**src/rtl/reconfig_pkg.sv**
```systemverilog
// -----------------------------------------------------------------------------
// reconfig_pkg
// Shared types and default constants for the remote-reconfiguration controller.
//   state_t          : controller FSM states
//   DEF_TIMEOUT      : default auto-reconfiguration terminal count (~7 s)
//   DEF_SETUP_CYC    : default cfg_CBSEL setup time before cfg_CONFIG rises
//   ARM_CNT_W        : width of the ARM-phase cycle counter (SETUP_CYC <= 15)
// -----------------------------------------------------------------------------
package reconfig_pkg;

   typedef enum logic [2:0] {
      IDLE  = 3'd0,
      COUNT = 3'd1,
      ARM   = 3'd2,
      FIRE  = 3'd3,
      ERR   = 3'd4
   } state_t;

   localparam logic [23:0] DEF_TIMEOUT   = 24'h1AB3FF;
   localparam int unsigned DEF_SETUP_CYC = 2;
   localparam int unsigned ARM_CNT_W     = 4;

endpackage

```
**src/rtl/reconfig_timer.sv**
```systemverilog
// -----------------------------------------------------------------------------
// reconfig_timer
// Saturating up-counter used as the auto-reconfiguration timer. It counts while
// en is high, holds at TIMEOUT once reached, and returns to zero on clr.
// Ports:
//   clk    : clock, rising edge
//   rstn   : asynchronous active-low reset
//   clr    : synchronous clear (wins over en)
//   en     : count enable
//   expire : high while the count equals TIMEOUT
// -----------------------------------------------------------------------------
module reconfig_timer
   import reconfig_pkg::*;
#(
   parameter int unsigned      CNT_W   = 24,
   parameter logic [CNT_W-1:0] TIMEOUT = CNT_W'(DEF_TIMEOUT)
) (
   input  logic clk,
   input  logic rstn,
   input  logic clr,
   input  logic en,
   output logic expire
);

   logic [CNT_W-1:0] cnt;

   // Increment that sticks at the terminal count instead of wrapping.
   function automatic logic [CNT_W-1:0] sat_inc(input logic [CNT_W-1:0] v);
      return (v >= TIMEOUT) ? v : v + 1'b1;
   endfunction

   always_ff @(posedge clk or negedge rstn) begin
      if (!rstn) begin
         cnt <= '0;
      end else if (clr) begin
         cnt <= '0;
      end else if (en) begin
         cnt <= sat_inc(cnt);
      end
   end

   assign expire = (cnt == TIMEOUT);

endmodule

```
**src/rtl/reconfig_ctrl.sv**
```systemverilog
// -----------------------------------------------------------------------------
// reconfig_ctrl
// Drives the FPGA remote-update block: selects an image on cfg_CBSEL, holds it
// stable for SETUP_CYC cycles, then raises cfg_CONFIG. A reconfiguration is
// started either by a user request (req/req_img) or by the auto timer expiring
// (AUTO_IMG). A device error while firing is latched in err_sticky.
// Optional feature: define RECONFIG_RETRY_EN to retry once with FALLBACK_IMG
// after the first error of a trigger.
// Ports:
//   clk, rstn        : clock (rising edge), asynchronous active-low reset
//   auto_en          : enables timer-driven reconfiguration
//   req, req_img     : single-cycle user request and its image
//   cfg_ERROR        : error flag from the configuration block
//   cfg_CBSEL        : image select (registered)
//   cfg_ENA          : reconfiguration enable, high from the first edge after reset
//   cfg_CONFIG       : reconfiguration trigger (registered)
//   cfg_ERROR_port   : cfg_ERROR passed straight through
//   busy             : high in ARM, FIRE and ERR
//   err_sticky       : latched reconfiguration failure
// -----------------------------------------------------------------------------
module reconfig_ctrl
   import reconfig_pkg::*;
#(
   parameter int unsigned      CNT_W        = 24,
   parameter logic [CNT_W-1:0] TIMEOUT      = CNT_W'(DEF_TIMEOUT),
   parameter int unsigned      SEL_W        = 2,
   parameter logic [SEL_W-1:0] AUTO_IMG     = '0,
   parameter logic [SEL_W-1:0] FALLBACK_IMG = '0,
   parameter int unsigned      SETUP_CYC    = DEF_SETUP_CYC   // 1..15
) (
   input  logic             clk,
   input  logic             rstn,
   input  logic             auto_en,
   input  logic             req,
   input  logic [SEL_W-1:0] req_img,
   input  logic             cfg_ERROR,
   output logic [SEL_W-1:0] cfg_CBSEL,
   output logic             cfg_ENA,
   output logic             cfg_CONFIG,
   output logic             cfg_ERROR_port,
   output logic             busy,
   output logic             err_sticky
);

   localparam logic [ARM_CNT_W-1:0] ARM_LAST = ARM_CNT_W'(SETUP_CYC - 1);

   state_t                 state;
   logic [ARM_CNT_W-1:0]   arm_cnt;
   logic                   tmr_clr;
   logic                   tmr_en;
   logic                   tmr_expire;
   logic                   req_acc;
   logic                   auto_fire;
   logic                   trig;
   logic [SEL_W-1:0]       trig_img;
`ifdef RECONFIG_RETRY_EN
   logic                   retried;
`endif

   assign cfg_ERROR_port = cfg_ERROR;

   // cfg_ENA doubles as the "out of reset for one edge" flag, so no state can
   // change on the first edge after reset release.
   assign req_acc   = cfg_ENA && req && ((state == IDLE) || (state == COUNT));
   // A request in the same cycle discards the timer path.
   assign auto_fire = (state == COUNT) && auto_en && tmr_expire && !req;
   assign trig      = req_acc || auto_fire;
   assign trig_img  = req_acc ? req_img : AUTO_IMG;

   assign tmr_en  = (state == COUNT);
   assign tmr_clr = (state != COUNT) || !auto_en || req;

   reconfig_timer #(
      .CNT_W   (CNT_W),
      .TIMEOUT (TIMEOUT)
   ) u_timer (
      .clk    (clk),
      .rstn   (rstn),
      .clr    (tmr_clr),
      .en     (tmr_en),
      .expire (tmr_expire)
   );

   always_ff @(posedge clk or negedge rstn) begin
      if (!rstn) begin
         state      <= IDLE;
         arm_cnt    <= '0;
         cfg_CBSEL  <= AUTO_IMG;
         cfg_ENA    <= 1'b0;
         cfg_CONFIG <= 1'b0;
         busy       <= 1'b0;
         err_sticky <= 1'b0;
`ifdef RECONFIG_RETRY_EN
         retried    <= 1'b0;
`endif
      end else begin
         cfg_ENA <= 1'b1;
         if (cfg_ENA) begin
            case (state)
               IDLE, COUNT: begin
                  if (trig) begin
                     cfg_CBSEL  <= trig_img;
                     err_sticky <= 1'b0;
                     arm_cnt    <= '0;
                     busy       <= 1'b1;
                     state      <= ARM;
`ifdef RECONFIG_RETRY_EN
                     retried    <= 1'b0;
`endif
                  end else if ((state == IDLE) && auto_en) begin
                     state <= COUNT;
                  end else if ((state == COUNT) && !auto_en) begin
                     state <= IDLE;
                  end
               end
               ARM: begin
                  if (arm_cnt == ARM_LAST) begin
                     cfg_CONFIG <= 1'b1;
                     state      <= FIRE;
                  end else begin
                     arm_cnt <= arm_cnt + 1'b1;
                  end
               end
               FIRE: begin
                  // Without an error the device reload ends operation here.
                  if (cfg_ERROR) begin
                     cfg_CONFIG <= 1'b0;
                     err_sticky <= 1'b1;
                     state      <= ERR;
                  end
               end
               ERR: begin
`ifdef RECONFIG_RETRY_EN
                  if (!retried && (cfg_CBSEL != FALLBACK_IMG)) begin
                     retried   <= 1'b1;
                     cfg_CBSEL <= FALLBACK_IMG;
                     arm_cnt   <= '0;
                     state     <= ARM;
                  end else begin
                     busy  <= 1'b0;
                     state <= IDLE;
                  end
`else
                  busy  <= 1'b0;
                  state <= IDLE;
`endif
               end
               default: begin
                  cfg_CONFIG <= 1'b0;
                  busy       <= 1'b0;
                  state      <= IDLE;
               end
            endcase
         end
      end
   end

endmodule

```
**config.mk**
```make
export PLATFORM = ihp-sg13g2
export DESIGN_NAME = reconfig_ctrl
export DESIGN_NICKNAME = d
export VERILOG_FILES = /design/src/rtl/reconfig_pkg.sv /design/src/rtl/reconfig_timer.sv /design/src/rtl/reconfig_ctrl.sv
export SDC_FILE = /design/constraint.sdc
export NUM_CORES = 1
export LEC_CHECK = 0
export BUFFER_PORTS_ARGS = -buffer_cell sg13g2_buf_2
export CAP_MARGIN = 20
export CORE_ASPECT_RATIO = 1.25
export CORE_MARGIN = 22
export CORE_UTILIZATION = 55
export CTS_CLUSTER_SIZE = 8
export DETAILED_ROUTE_END_ITERATION = 10
export PLACE_DENSITY = 0.75
export SLEW_MARGIN = 25
export SYNTH_ARGS = -nofsm -noshare
export SYNTH_HDL_FRONTEND = slang
export SYNTH_SLANG_ARGS = --single-unit
```
**constraint.sdc**
```tcl
create_clock -name clk -period 3 [get_ports clk]
set_input_delay 0.3 -clock clk [delete_from_list [all_inputs] [get_ports clk]]
set_output_delay 0.3 -clock clk [all_outputs]
set_load 0.05 [all_outputs]
```
**ihp-sg13g2_excerpts/config.mk**
```make
# From ihp-sg13g2/config.mk (excerpt)
# A value set with ?= is a default, which the design's own settings replace.
export DONT_USE_CELLS += \
sg13g2_lgcp_1 \
sg13g2_sighold \
sg13g2_slgcp_1 \
sg13g2_dfrbp_2
export IO_PLACER_V ?= Metal2
export IO_PLACER_H ?= Metal3
export MIN_ROUTING_LAYER    ?= Metal2
export MAX_ROUTING_LAYER    ?= Metal5
```
**ihp-sg13g2_excerpts/tech.lef**
```lef
# From ihp-sg13g2/lef/sg13g2_tech.lef (excerpt)
LAYER Metal1
  TYPE ROUTING ;
  DIRECTION HORIZONTAL ;
  PITCH 0.42 ;
  WIDTH 0.16 ;
END Metal1
LAYER Metal2
  TYPE ROUTING ;
  DIRECTION VERTICAL ;
  PITCH 0.48 ;
  WIDTH 0.20 ;
END Metal2
LAYER Metal3
  TYPE ROUTING ;
  DIRECTION HORIZONTAL ;
  PITCH 0.42 ;
  WIDTH 0.20 ;
END Metal3
LAYER Metal4
  TYPE ROUTING ;
  DIRECTION VERTICAL ;
  PITCH 0.48 ;
  WIDTH 0.20 ;
END Metal4
LAYER Metal5
  TYPE ROUTING ;
  DIRECTION HORIZONTAL ;
  PITCH 0.42 ;
  WIDTH 0.20 ;
END Metal5
# From ihp-sg13g2/lef/sg13g2_stdcell.lef (excerpt)
SITE CoreSite
  CLASS CORE ;
  SIZE 0.48 BY 3.78 ;
END CoreSite
```
**ihp-sg13g2_excerpts/setRC.tcl**
```tcl
# From ihp-sg13g2/setRC.tcl (excerpt)
# kohm/um and pF/um, for estimates until the routed wires are extracted.
set_layer_rc -layer Metal2 -resistance 2.53519E-03 -capacitance 1.69121E-04
set_layer_rc -layer Metal3 -resistance 1.54329E-03 -capacitance 1.82832E-04
set_layer_rc -layer Metal4 -resistance 6.31424E-04 -capacitance 1.66454E-04
set_layer_rc -layer Metal5 -resistance 6.84051E-04 -capacitance 8.57431E-05
set_wire_rc -signal -resistance 2.07259E-03 -capacitance 1.73072E-04
set_wire_rc -clock -resistance 2.48603E-03 -capacitance 1.44812E-04
```
**ihp-sg13g2_excerpts/cells.lib**
```liberty
/* Excerpt of the cell library that the flow read, with its values unchanged. Cells: for some kinds
   of gate, the type with the most total area after synthesis of run 1. It also covers part of the
   worst setup path after layout of run 1. Some of that path's arcs have their delay table, in full.
   Where several tables fit an arc's edges, the slowest sets its delay; tables that set no delay on
   this path are left out. Everything else is left out. */
/* ihp-sg13g2/lib/sg13g2_stdcell_typ_1p20V_25C.lib */
library (sg13g2_stdcell_typ_1p20V_25C) {
  delay_model : table_lookup;
  capacitive_load_unit (1,pf);
  leakage_power_unit : "1pW";
  time_unit : "1ns";
  voltage_unit : "1V";
  input_threshold_pct_fall : 50;
  input_threshold_pct_rise : 50;
  nom_temperature : 25;
  nom_voltage : 1.2;
  output_threshold_pct_fall : 50;
  output_threshold_pct_rise : 50;
  slew_lower_threshold_pct_fall : 20;
  slew_lower_threshold_pct_rise : 20;
  slew_upper_threshold_pct_fall : 80;
  slew_upper_threshold_pct_rise : 80;
  operating_conditions (sg13g2_stdcell_typ_1p20V_25C) {
    process : 1;
    temperature : 25;
    voltage : 1.2;
  }
  lu_table_template (TIMING_DELAY_7x7ds1) {
    variable_1 : input_net_transition;
    variable_2 : total_output_net_capacitance;
  }
  cell (sg13g2_a21o_1) {
    area : 12.7008;
    pin (X) {
      direction : "output";
      function : "((A1*A2)+B1)";
      timing () {
        related_pin : "B1";
        timing_sense : positive_unate;
        timing_type : combinational;
        when : "(A1 * !A2)";
        cell_rise (TIMING_DELAY_7x7ds1) {
          index_1 ("0.0186, 0.0966, 0.174, 0.3294, 0.6408, 1.263, 2.5074");
          index_2 ("0.001, 0.0234, 0.039, 0.0648, 0.108, 0.18, 0.3");
          values ( \
            "0.0528939, 0.119182, 0.162454, 0.234033, 0.353477, 0.552233, 0.883901", \
            "0.0869486, 0.154797, 0.198204, 0.269648, 0.389098, 0.588219, 0.919637", \
            "0.1082, 0.178382, 0.221807, 0.293328, 0.412742, 0.611809, 0.94361", \
            "0.137853, 0.21279, 0.256154, 0.327663, 0.447181, 0.64617, 0.977618", \
            "0.178423, 0.263195, 0.306937, 0.377996, 0.497731, 0.696729, 1.02797", \
            "0.22932, 0.331993, 0.376173, 0.446838, 0.56613, 0.765371, 1.09687", \
            "0.294517, 0.42102, 0.470715, 0.5439, 0.663556, 0.86313, 1.19448" \
          );
        }
      }
    }
    pin (A1) {
      direction : "input";
      capacitance : 0.00271758;
      rise_capacitance : 0.00270998;
      fall_capacitance : 0.00272519;
    }
    pin (A2) {
      direction : "input";
      capacitance : 0.00280734;
      rise_capacitance : 0.00285139;
      fall_capacitance : 0.00276328;
    }
    pin (B1) {
      direction : "input";
      capacitance : 0.00263163;
      rise_capacitance : 0.00269596;
      fall_capacitance : 0.00256731;
    }
  }
  cell (sg13g2_and2_1) {
    area : 9.072;
    cell_leakage_power : 137.61;
    pin (X) {
      direction : "output";
      function : "(A*B)";
    }
    pin (A) {
      direction : "input";
      capacitance : 0.00254256;
      rise_capacitance : 0.00254437;
      fall_capacitance : 0.00254074;
    }
    pin (B) {
      direction : "input";
      capacitance : 0.00253612;
      rise_capacitance : 0.0025895;
      fall_capacitance : 0.00248274;
    }
  }
  cell (sg13g2_dfrbpq_1) {
    area : 48.9888;
    cell_leakage_power : 510.516;
    pin (Q) {
      direction : "output";
      function : "IQ";
      timing () {
        related_pin : "CLK";
        timing_sense : non_unate;
        timing_type : rising_edge;
        cell_rise (TIMING_DELAY_7x7ds1) {
          index_1 ("0.0186, 0.0966, 0.174, 0.3294, 0.6408, 1.263, 2.5074");
          index_2 ("0.001, 0.0234, 0.039, 0.0648, 0.108, 0.18, 0.3");
          values ( \
            "0.156312, 0.221556, 0.264872, 0.336742, 0.456284, 0.655461, 0.98727", \
            "0.193883, 0.259702, 0.303134, 0.374646, 0.494267, 0.693571, 1.02603", \
            "0.219552, 0.28525, 0.328671, 0.400172, 0.519756, 0.718981, 1.05283", \
            "0.258003, 0.323679, 0.367198, 0.438686, 0.558207, 0.75734, 1.0894", \
            "0.313349, 0.378983, 0.422406, 0.494019, 0.613563, 0.812697, 1.14462", \
            "0.389671, 0.455303, 0.498808, 0.570266, 0.689911, 0.889149, 1.22102", \
            "0.492522, 0.55849, 0.601935, 0.673454, 0.793027, 0.992345, 1.32417" \
          );
        }
      }
    }
    pin (CLK) {
      direction : "input";
      capacitance : 0.00276968;
      rise_capacitance : 0.00296935;
      fall_capacitance : 0.00253673;
    }
    pin (D) {
      direction : "input";
      capacitance : 0.00141962;
      rise_capacitance : 0.00140953;
      fall_capacitance : 0.00142972;
    }
    pin (RESET_B) {
      direction : "input";
      capacitance : 0.00508666;
      rise_capacitance : 0.00509659;
      fall_capacitance : 0.00507838;
    }
    ff (IQ,IQN) {
      clear : "RESET_B'";
      clocked_on : "CLK";
      next_state : "D";
    }
  }
  cell (sg13g2_mux2_1) {
    area : 18.144;
    cell_leakage_power : 246.339;
    pin (X) {
      direction : "output";
      function : "(!S*A0)+(S*A1)";
    }
    pin (A0) {
      direction : "input";
      capacitance : 0.00278055;
      rise_capacitance : 0.00282301;
      fall_capacitance : 0.00273808;
    }
    pin (A1) {
      direction : "input";
      capacitance : 0.00288461;
      rise_capacitance : 0.0029269;
      fall_capacitance : 0.00284232;
    }
    pin (S) {
      direction : "input";
      capacitance : 0.00505031;
      rise_capacitance : 0.00509659;
      fall_capacitance : 0.00500403;
    }
  }
  cell (sg13g2_nand3_1) {
    area : 9.072;
    cell_leakage_power : 87.1848;
    pin (Y) {
      direction : "output";
      function : "!(A*B*C)";
    }
    pin (A) {
      direction : "input";
      capacitance : 0.00287977;
      rise_capacitance : 0.00291574;
      fall_capacitance : 0.0028438;
    }
    pin (B) {
      direction : "input";
      capacitance : 0.00300949;
      rise_capacitance : 0.00311491;
      fall_capacitance : 0.00290407;
    }
    pin (C) {
      direction : "input";
      capacitance : 0.00297917;
      rise_capacitance : 0.00310025;
      fall_capacitance : 0.00285809;
    }
  }
  cell (sg13g2_nand4_1) {
    area : 10.8864;
    pin (Y) {
      direction : "output";
      function : "!(A*B*C*D)";
      timing () {
        related_pin : "D";
        timing_sense : negative_unate;
        timing_type : combinational;
        cell_fall (TIMING_DELAY_7x7ds1) {
          index_1 ("0.0186, 0.0966, 0.174, 0.3294, 0.6408, 1.263, 2.5074");
          index_2 ("0.001, 0.0234, 0.039, 0.0648, 0.108, 0.18, 0.3");
          values ( \
            "0.0829563, 0.26089, 0.383439, 0.585524, 0.924268, 1.4886, 2.429", \
            "0.108794, 0.289985, 0.412895, 0.615797, 0.954387, 1.51909, 2.45905", \
            "0.1265, 0.313436, 0.436884, 0.639755, 0.978807, 1.54337, 2.48389", \
            "0.15249, 0.354015, 0.480567, 0.684932, 1.02435, 1.58912, 2.53059", \
            "0.187634, 0.422377, 0.557601, 0.77073, 1.11463, 1.68012, 2.62139", \
            "0.228723, 0.531543, 0.685669, 0.918641, 1.28188, 1.86062, 2.80524", \
            "0.284925, 0.693449, 0.885356, 1.15815, 1.56272, 2.18255, 3.1595" \
          );
        }
      }
    }
    pin (A) {
      direction : "input";
      capacitance : 0.00287103;
      rise_capacitance : 0.00290247;
      fall_capacitance : 0.00283958;
    }
    pin (B) {
      direction : "input";
      capacitance : 0.00301034;
      rise_capacitance : 0.00310698;
      fall_capacitance : 0.00291369;
    }
    pin (C) {
      direction : "input";
      capacitance : 0.00302907;
      rise_capacitance : 0.00313842;
      fall_capacitance : 0.00291972;
    }
    pin (D) {
      direction : "input";
      capacitance : 0.00299934;
      rise_capacitance : 0.00312127;
      fall_capacitance : 0.00287742;
    }
  }
}
```
# The excerpt's cells in the synthesized netlist of run 1
# synth_cells_by_type
cell	count	area_um2
dfrbpq_1	37	1812.6
mux2_1	11	199.6
and2_1	21	190.5
nand3_1	19	172.4
a21o_1	11	139.7
nand4_1	9	98.0
other types (23)	150	1398.8
all cells	258	4011.5

# Worst setup path after layout of run 1, arc by arc
# With extracted wires. A load is pins plus wire; the timer also models wire resistance, so a delay can differ from the table's value at that load.
# layout_launch
path_kind	flip-flop to flip-flop
launch_clk_at_ns	0.2213
# layout_path_arcs
cell	pins	edge_in_out	input_wire_delay_ns	input_transition_ns	load_cap_pF	arc_delay_ns
dfrbpq_1	CLK->Q	rise->rise	0.0000	0.0386	0.0274	0.2423
nand4_1	A->Y	rise->fall	0.0001	0.1168	0.0230	0.2750
nor4_2	B->Y	fall->rise	0.0005	0.2793	0.0085	0.2117
nand4_1	D->Y	rise->fall	0.0000	0.1511	0.0352	0.3997
a21oi_2	A2->Y	fall->rise	0.0007	0.4111	0.0311	0.2491
a21o_1	B1->X	rise->rise	0.0003	0.1926	0.0026	0.1168
# layout_capture
t_arrival_ns	1.7174
required_time_ns	3.1057
setup_slack_ns	1.3883

==> run metrics, run 1 <==
result of the run completed; power density cells 294.5 nW/um^2; hold path depth 3; fraction of the yosys area taken by sequential cells 45.18%; required time at the endpoint of the critical path 3110 ps; power share of the combinational group 19.4%; count of different cell masters after synthesis 29; Max IR drop VDD 2.199 mV; Worst-Skew Late Latency 220 ps; top library cells by usage in the layout, fill and taps aside 37 x sg13g2_dfrbpq_1, 21 x sg13g2_nor2_1, 21 x sg13g2_and2_1; worst hold path startpoint req_img[1]; Metal4 layer wire length in the routed design 277 um; count of port buffers added during placement 13; Chip Width 120.4 um; CP peak stage delay 400 ps; overflow left after global routing 0; master of the slowest instance on the critical path sg13g2_nand4_1; Crit Path Max Fanout 8; Switching Share 23.76%; Starting DRT DRC Count 121; Final Max Slew Viols 0; inserted tap cell count 0; via count of the first global-routing pass 1816; sequential share of power 62.7%; number of vias in the routed layout 1865; Routed Antenna Nets 0; Final HPWL DP 5079 um; height of the chip 139.5 um; Rows 25; buffer cell driving the clock tree root sg13g2_buf_4; area of the mapped netlist 4012 um^2; CTS clk-pin slew, worst paths 40 ps; class of the most critical hold timing path in2reg; fraction of final layout cells sized beyond drive strength 1 8.481%; starting density of the core 55.97%; setup repair after global routing missed its margin no; Die ar. 16790 um^2; endpoint kind of the worst setup timing path register; arrival time worst endpoint 1720 ps; Num CTS Buffers 9; mean instance size in the synthesized netlist 15.55 um^2; number of endpoints failing setup at the final stage 0; global-route wire length before repair 10630 um; total net switching power 295.9 uW; most numerous cell on the critical path sg13g2_nand4_1; Max clock buf depth 2; minimum period implied by the final worst setup slack 1612 ps; cells after synthesis 258; detailed-route wire length 6509 um; leading cell type in the layout, fill and taps excluded sg13g2_dfrbpq_1; routed length on Metal3 2607 um; classification of the worst setup path reg2reg; number of warning messages in the yosys log 1; ports placed on the boundary 14; overall track demand over capacity in global routing 5.684%; Internal Power 949.1 uW; CTS-repair resized insts 0; TritonCTS clock tree built; hold_buf cts 0; core region area 7167 um^2; number of antenna violations at the first check in global routing 0; worst-margin pin slew 411.1 ps; portion of total power attributed to the clock network 17.9%; portion of the clock cycle consumed by the worst path in the final layout 53.72%; static leakage power 0.1996 uW; Sum Neg Setup Slack 0 ps; length of the first detailed-routing pass in iterations 4; achievable clock frequency 620.5 MHz; Total Power 1245 uW; remaining routing DRC violations 0; Net count, final 289; area growth from synthesis to layout 5.382%; max-cap violation count 0; Clock Sink Count 37; maximum number of pins on one net before global-route repair 9; Antenna diodes 0; worst-path cell chain nand4_1, nor4_2, nand4_1, a21oi_2, a21o_1; Final Hold Viols 0; headroom to the max-slew limit 83.61%; wl on Metal2 3624 um; post-synthesis sequential element count 37; path depth of the worst reg2reg path 5; wire length per cell after detailed routing 23.00 um; gpl congestion 0.4680; syn_nets 265; average via count per standard cell 6.590; category of the worst setup path launch point register; setup skew after layout 4.343 ps; r2r startpoint u_timer.cnt[4]; worst setup path start u_timer.cnt[4]; Post-CTS Repair Setup Buffers 0; pins over their fanout limit 0; maximum level of the CTS H-tree 3
-- path summary, 6_finish.rpt --
kind                              endpoint  slack (ps)
max                               state[1]        1390
min                           cfg_CBSEL[1]         230
max reg2reg                       state[1]        1390
min reg2reg                           busy         300
max in group asynchronous       err_sticky        2000
min in group asynchronous  u_timer.cnt[13]         250
-- kinds of logic (layout without fill, tap and decap cells) --
logic type / count (synthesis) / after routing / share of synthesized area [%]
and+or+nand+nor: 129 / 129 / 30.58
DFF: 37 / 37 / 45.18
muxes: 11 / 11 / 4.975
buffers and inverters: 32 / 57 / 6.287
AOI/OAI and AO/OA: 48 / 48 / 12.80
other: 1 / 1 / 0.1809
-- metal layers --
| layer | global-route usage [%] | share of wire, % | vias to the layer above |
|---|---|---|---|
| Metal1 | - | - | 994 |
| Metal2 | 15.58 | 56 | 818 |
| Metal3 | 7.957 | 40 | 53 |
| Metal4 | 0.1129 | 4.3 | 0 |
| Metal5 | 0 | 0 | - |
-- state kept, by name, indices dropped and copies added (netlist names) --
register and cells:
cfg_CONFIG 1, busy 1, state 3, cfg_ENA 1, arm_cnt 4, err_sticky 1
cfg_CBSEL 2, u_timer.cnt 24
-- layout make-up --
type                    count  area [um^2]
fillers                   396         2939
multi-input cells         188         1940
flip-flops and latches     37         1813
repair buffers             29        234.1
clock buffers               9        130.6
inverters                  16        87.09
clock inverters             3        16.33
tie cells                   1        7.258
-- power groups by stage --
stage          Clock (uW)  Sequential [uW]  Combinational [uW]
2_1_floorplan           0              835                 129
3_3_place_gp            0              788                 244
3_5_place_dp            0              790                 244
4_1_cts               229              782                 244
5_1_grt               245              787                 265
6_report              222              781                 242
-- synth_stat cells, drive strengths merged --
cell,n,share of area (%)
or3,2,0.63
nand3,19,4.3
dfrbpq,37,45
tiehi,1,0.18
nand4,9,2.4
a21oi,13,3.1
nor2b,5,1.1
or4,1,0.36
a22oi,3,0.81
inv,16,2.2
nor2,21,3.8
nor3,10,2.3
a221oi,5,1.8
o21ai,16,3.6
and2,21,4.7
and4,5,1.8
nand2,12,2.2
nand3b,3,0.95
mux2,11,5.0
buf,16,4.1
a21o,11,3.5
and3,6,1.9
nor4,9,2.7
nand2b,6,1.4
-- critical path, delay by kind of cell (launching register included) --
family           cells  cell delay [ps]
AO/OA/AOI/OAI        2              370
flip-flops           1              240
AND/OR/NAND/NOR      3              880
-- through the flow --
| stage | utilization [%] | worst slack [ps] | area [um^2] | hold WS (ps) | std cells |
|---|---|---|---|---|---|
| finish | 58.99 | 1388 | 4228 | 232.8 | 283 |
| CTS | 58.99 | 1411 | 4228 | 220.7 | 283 |
| global route | 58.99 | 1278 | 4228 | 221.2 | 283 |
| floorplan | - | 1819 | 4012 | 273.2 | 258 |
| detailed placement | 56.94 | 1427 | 4081 | 289.3 | 271 |
| global placement | 56.94 | 1491 | 4081 | 289.1 | 271 |
No activity file was read; power rests on OpenSTA's default activity.
==> inputs of run 2 (changes only) <==
==> constraint.sdc (replaced) <==
create_clock -name clk -period 1.63 [get_ports clk]
set_input_delay 0.163 -clock clk [delete_from_list [all_inputs] [get_ports clk]]
set_output_delay 0.163 -clock clk [all_outputs]
set_load 0.05 [all_outputs]
==> run 2 against run 1 <==
- non-clock buffer count grew 7
- sequential share of layout area down 0.58 points
- first-iteration DRC count up 32%
- combinational power increased by 88%
- worst hold slack worse by 140 ps
- wire length up 8.4%
- sequential power increased by 84%
- via count increased by 6.0%
- power is 86% higher
- critical endpoint is now u_timer.cnt[15]
==> run metrics, run 2 (same netlist as run 1, synthesis figures left out) <==
result of the run completed; pins over their fanout limit 0 (unchanged); minimum period implied by the final worst setup slack 1462 ps (-150.0 ps); wl on Metal2 3778 um (+4.2%); number of buffer and inverter instances along the worst setup path 0 (unchanged); Max IR drop VDD 2.695 mV (+23%); endpoint of the worst-slack reg-to-reg timing path u_timer.cnt[15]; max-cap violation count 0 (unchanged); maximum number of pins on one net before global-route repair 9 (unchanged); fraction of final layout cells sized beyond drive strength 1 9.655% (+1.2 points); Rows 25 (unchanged); most numerous cell on the critical path sg13g2_nand4_1; average via count per standard cell 6.814 (+3.4%); worst-path cell chain and4_1, nand4_1, a221oi_1, nand4_1, mux2_1; headroom to the max-slew limit 80.67% (-2.9 points); portion of the clock cycle consumed by the worst path in the final layout 89.68% (+36 points); arrival time worst endpoint 1570 ps (-150 ps); ports placed on the boundary 14 (unchanged); buffer cell driving the clock tree root sg13g2_buf_4; CP peak stage delay 350 ps (-50 ps); Worst Hold End cfg_CBSEL[1]; setup repair after global routing missed its margin no; power density cells 539.6 nW/um^2 (+83%); length of the first detailed-routing pass in iterations 4 (unchanged); wire length per cell after detailed routing 24.33 um (+5.8%); Routed Antenna Nets 0 (unchanged); overall track demand over capacity in global routing 6.214% (+0.53 points); Post-CTS Repair Setup Buffers 0 (unchanged); largest registers ranked by flip-flop count u_timer.cnt (24), arm_cnt (4), state (3); starting density of the core 55.97% (unchanged); worst hold path startpoint req_img[1]; Metal3 track utilization from global routing 8.478% (+0.52 points); top library cells by usage in the layout, fill and taps aside 37 x sg13g2_dfrbpq_1, 21 x sg13g2_nor2_1, 21 x sg13g2_and2_1; Clock Sink Count 37 (unchanged); Metal2 usage in global routing 17.44% (+1.9 points); worst-margin pin slew 484.7 ps (+73.58 ps); Net count, final 296 (+2.4%); inserted tap cell count 0 (unchanged); Final Hold Viols 0 (unchanged); number of endpoints failing setup at the final stage 0 (unchanged); Sum Neg Setup Slack 0 ps (unchanged); Final Max Slew Viols 0 (unchanged); count of port buffers added during placement 13 (unchanged); CTS clk-pin slew, worst paths 40 ps (about the same); Final HPWL DP 5283 um (+4.0%); achievable clock frequency 684.1 MHz (+10%); global-route wire length before repair 11550 um (+8.6%); number of antenna violations at the first check in global routing 0 (unchanged); Die ar. 16790 um^2 (unchanged); maximum level of the CTS H-tree 3 (unchanged); Antenna diodes 0 (unchanged); leading cell type in the layout, fill and taps excluded sg13g2_dfrbpq_1; area growth from synthesis to layout 6.829%; Metal4 layer wire length in the routed design 304 um (+9.7%); Crit Path Max Fanout 8 (unchanged); path depth of the worst reg2reg path 5 (unchanged); setup skew after layout 3.526 ps (-0.8166 ps); core region area 7167 um^2 (unchanged); height of the chip 139.5 um (unchanged); static leakage power 0.1958 uW (-1.9%); Starting DRT DRC Count 160 (+32%); required time at the endpoint of the critical path 1740 ps (-1370 ps); kind of cell adding the most delay to the critical path simple AND/OR/NAND/NOR gates; hold path depth 3 (unchanged); class of the most critical hold timing path in2reg; master of the slowest instance on the critical path sg13g2_a221oi_1; Largest register FFs 24 (unchanged); TritonCTS clock tree built; CTS-repair resized insts 0 (unchanged); hold_buf cts 0 (unchanged); gpl congestion 0.4621 (-1.3%); Max clock buf depth 2 (unchanged); detailed-route wire length 7057 um (+8.4%); top register by number of flip-flops u_timer.cnt; remaining routing DRC violations 0 (unchanged); Chip Width 120.4 um (unchanged); overflow left after global routing 0 (unchanged); category of the worst setup path launch point register; classification of the worst setup path reg2reg; Total Power 2313 uW (+86%); busiest metal layer after global routing Metal2; number of fillers in the final layout 393 (-0.76%); r2r startpoint u_timer.cnt[0]; Worst-Skew Late Latency 230 ps (about the same); Metal4 Track Usage GR 0% (-0.11 points); routed length on Metal3 2945 um (+13%); endpoint kind of the worst setup timing path register; reg-to-reg slack, setup 170 ps (-1220 ps); Num CTS Buffers 9 (unchanged); number of vias in the routed layout 1976 (+6.0%); via count of the first global-routing pass 1917 (+5.6%)
run 2: cell count changes in the layout (fill, tap and decap cells not counted):
cell,before,now
sg13g2_buf_2,13,17
sg13g2_buf_1,16,19
run 2: layout make-up:
class | count | area [um^2] | share of cell area, %
multi-input combinational | 188 | 1940 | 45.26
sequential | 37 | 1813 | 42.29
timing repair buffer | 36 | 292.1 | 6.816
clock buffer | 9 | 130.6 | 3.048
inverter | 16 | 87.09 | 2.032
clock inverter | 3 | 16.33 | 0.3810
tie | 1 | 7.258 | 0.1693
run 2: worst max path at each step:
| stage | cells after the start | to | slack, ps | startpoint |
|---|---|---|---|---|
| floorplan | 6 | u_timer.cnt[3] | 460 | u_timer.cnt[8] |
| global placement | 5 | u_timer.cnt[15] | 190 | u_timer.cnt[0] |
| detailed placement | 5 | u_timer.cnt[15] | 200 | u_timer.cnt[0] |
| CTS | 5 | u_timer.cnt[15] | 180 | u_timer.cnt[0] |
| global route | 5 | u_timer.cnt[15] | 60 | u_timer.cnt[0] |
| finish | 5 | u_timer.cnt[15] | 170 | u_timer.cnt[0] |
run 2: tightest hold or removal path, cell delays in order:
cell and delay [ps]:
sg13g2_buf_2 60, sg13g2_nand2_1 30, sg13g2_o21ai_1 40
run 2: metal layers:
layer,share of wire [%],vias to the layer above
Metal1,-,1009
Metal2,54,920
Metal3,42,45
Metal4,4.3,2
Metal5,0.40,-
run 2: power breakdown:
group          internal, uW  switching (uW)  total, uW
Clock                   208             209        417
Sequential             1380            58.5       1440
Combinational           159             296        454
run 2: through the flow:
stage               cell area (um^2)  std cells  util (%)  setup WS [ps]  hold WS, ps
global placement                4139        278     57.75          186.6        289.6
detailed placement              4139        278     57.75          202.7        291.4
finish                          4286        290     59.80          168.3        97.10
global route                    4286        290     59.80          55.47        75.33
floorplan                       4012        258         -          461.9        258.6
CTS                             4286        290     59.80          178.8        84.67
==> inputs of run 3 (changes only) <==
==> constraint.sdc (replaced) <==
create_clock -name clk -period 1.5 [get_ports clk]
set_input_delay 0.15 -clock clk [delete_from_list [all_inputs] [get_ports clk]]
set_output_delay 0.15 -clock clk [all_outputs]
set_load 0.05 [all_outputs]
==> run 3 against run 2 <==
- non-clock buffer count grew 5
- largest power group unchanged
- maximum frequency grew 8.6%
- highest routed layer is now Metal4
- wire length shrank 4.7%
- die area is the same
==> run metrics, run 3 (same netlist as run 1, synthesis figures left out) <==
result of the run completed; Clock Sink Count 37 (unchanged); largest registers ranked by flip-flop count u_timer.cnt (24), arm_cnt (4), state (3); Sum Neg Setup Slack 0 ps (unchanged); minimum period implied by the final worst setup slack 1346 ps (-115.2 ps); number of endpoints failing setup at the final stage 0 (unchanged); height of the chip 139.5 um (unchanged); gpl congestion 0.4613 (-0.17%); wire length per cell after detailed routing 22.81 um (-6.3%); Total Power 2529 uW (+9.3%); inserted tap cell count 0 (unchanged); detailed-route wire length 6728 um (-4.7%); ports placed on the boundary 14 (unchanged); static leakage power 0.1986 uW (+1.4%); Crit Path Max Fanout 8 (unchanged); endpoint kind of the worst setup timing path register; setup skew after layout 5.416 ps (+1.889 ps); class of the most critical hold timing path in2reg; count of port buffers added during placement 13 (unchanged); TritonCTS clock tree built; buffer cell driving the clock tree root sg13g2_buf_4; headroom to the max-slew limit 84.20% (+3.5 points); Finished Core Util 60.35% (+0.56 points); pins over their fanout limit 0 (unchanged); overall track demand over capacity in global routing 5.961% (-0.25 points); Starting DRT DRC Count 115 (-28%); hold_buf cts 0 (unchanged); Final HPWL DP 5177 um (-2.0%); remaining routing DRC violations 0 (unchanged); required time at the endpoint of the critical path 1610 ps (-130 ps); number of antenna violations at the first check in global routing 0 (unchanged); Net count, final 301 (+1.7%); achievable clock frequency 742.7 MHz (+8.6%); Final Max Slew Viols 0 (unchanged); core region area 7167 um^2 (unchanged); number of vias in the routed layout 1930 (-2.3%); Max IR drop VDD 2.787 mV (+3.4%); overflow left after global routing 0 (unchanged); setup repair after global routing missed its margin no; Max clock buf depth 2 (unchanged); Worst-Skew Late Latency 230 ps (about the same); length of the first detailed-routing pass in iterations 4 (unchanged); Chip Width 120.4 um (unchanged); global-route wire length before repair 11040 um (-4.4%); number of fillers in the final layout 367 (-6.6%); CTS-repair resized insts 0 (unchanged); maximum level of the CTS H-tree 3 (unchanged); CTS clk-pin slew, worst paths 40 ps (about the same); Rows 25 (unchanged); area growth from synthesis to layout 7.825%; Num CTS Buffers 9 (unchanged); category of the worst setup path launch point register; Routed Antenna Nets 0 (unchanged); Largest register FFs 24 (unchanged); Final Hold Viols 0 (unchanged); reg-to-reg slack, setup 150 ps (about the same); portion of the clock cycle consumed by the worst path in the final layout 89.77% (about the same); fraction of final layout cells sized beyond drive strength 1 10.17% (+0.51 points); Antenna diodes 0 (unchanged); max-cap violation count 0 (unchanged); Die ar. 16790 um^2 (unchanged); arrival time worst endpoint 1460 ps (-110 ps); maximum number of pins on one net before global-route repair 9 (unchanged); starting density of the core 55.97% (unchanged); Post-CTS Repair Setup Buffers 0 (unchanged); via count of the first global-routing pass 1886 (-1.6%); classification of the worst setup path reg2reg; leading cell type in the layout, fill and taps excluded sg13g2_dfrbpq_1; worst-margin pin slew 396.2 ps (-88.48 ps); average via count per standard cell 6.542 (-4.0%); power density cells 584.6 nW/um^2 (+8.3%); top register by number of flip-flops u_timer.cnt; top library cells by usage in the layout, fill and taps aside 37 x sg13g2_dfrbpq_1, 22 x sg13g2_buf_1, 21 x sg13g2_nor2_1, 21 x sg13g2_and2_1
==> run 3: cell count changes in the layout (fill, tap and decap cells not counted) <==
cell | before | now
sg13g2_buf_1 | 19 | 22
sg13g2_buf_2 | 17 | 19
==> run 3: metrics by stage <==
| stage | std cells | worst slack (ps) | instance area (um^2) | hold WS, ps |
|---|---|---|---|---|
| finish | 295 | 153.5 | 4326 | 79.22 |
| CTS | 295 | 151.0 | 4326 | 67.71 |
| detailed placement | 283 | 169.3 | 4179 | 290.4 |
| global placement | 283 | 179.1 | 4179 | 289.3 |
| floorplan | 258 | 331.9 | 4012 | 245.6 |
| global route | 295 | 22.61 | 4326 | 56.78 |
==> run 3: final cells by class <==
| type | instances | area [um^2] | share of cell area (%) |
|---|---|---|---|
| Tie cell | 1 | 7.258 | 0.1678 |
| Multi-Input combinational cell | 188 | 1940 | 44.84 |
| Timing Repair Buffer | 41 | 332.0 | 7.676 |
| Inverter | 16 | 87.09 | 2.013 |
| Sequential cell | 37 | 1813 | 41.90 |
| Clock buffer | 9 | 130.6 | 3.020 |
| Clock inverter | 3 | 16.33 | 0.3775 |
==> run 3: power by group <==
group	internal (uW)	switching [uW]
clock network	226	231
registers	1500	48.7
logic	182	339
total	1910	619
==> run 3: path summary, 6_finish.rpt <==
kind	cells past startpoint	to	from
hold / removal	3	cfg_CBSEL[0]	req_img[0]
max in group asynchronous	3	arm_cnt[0]	rstn
min in group asynchronous	1	u_timer.cnt[12]	rstn
hold reg to reg	2	busy	busy
setup / recovery	6	u_timer.cnt[3]	u_timer.cnt[19]
setup reg to reg	6	u_timer.cnt[3]	u_timer.cnt[19]
==> run 3: critical path, stage by stage (launching register included) <==
cell	delay (ps)
sg13g2_dfrbpq_1	210
sg13g2_and2_1	140
sg13g2_and4_1	260
sg13g2_a21o_1	240
sg13g2_buf_2	170
sg13g2_nor4_1	60
sg13g2_mux2_1	150
==> run 3: routing by layer <==
layer,GRT usage [%],wire length (um)
Metal4,0,202
Metal5,0,0
Metal2,16.53,3770
Metal3,8.283,2755
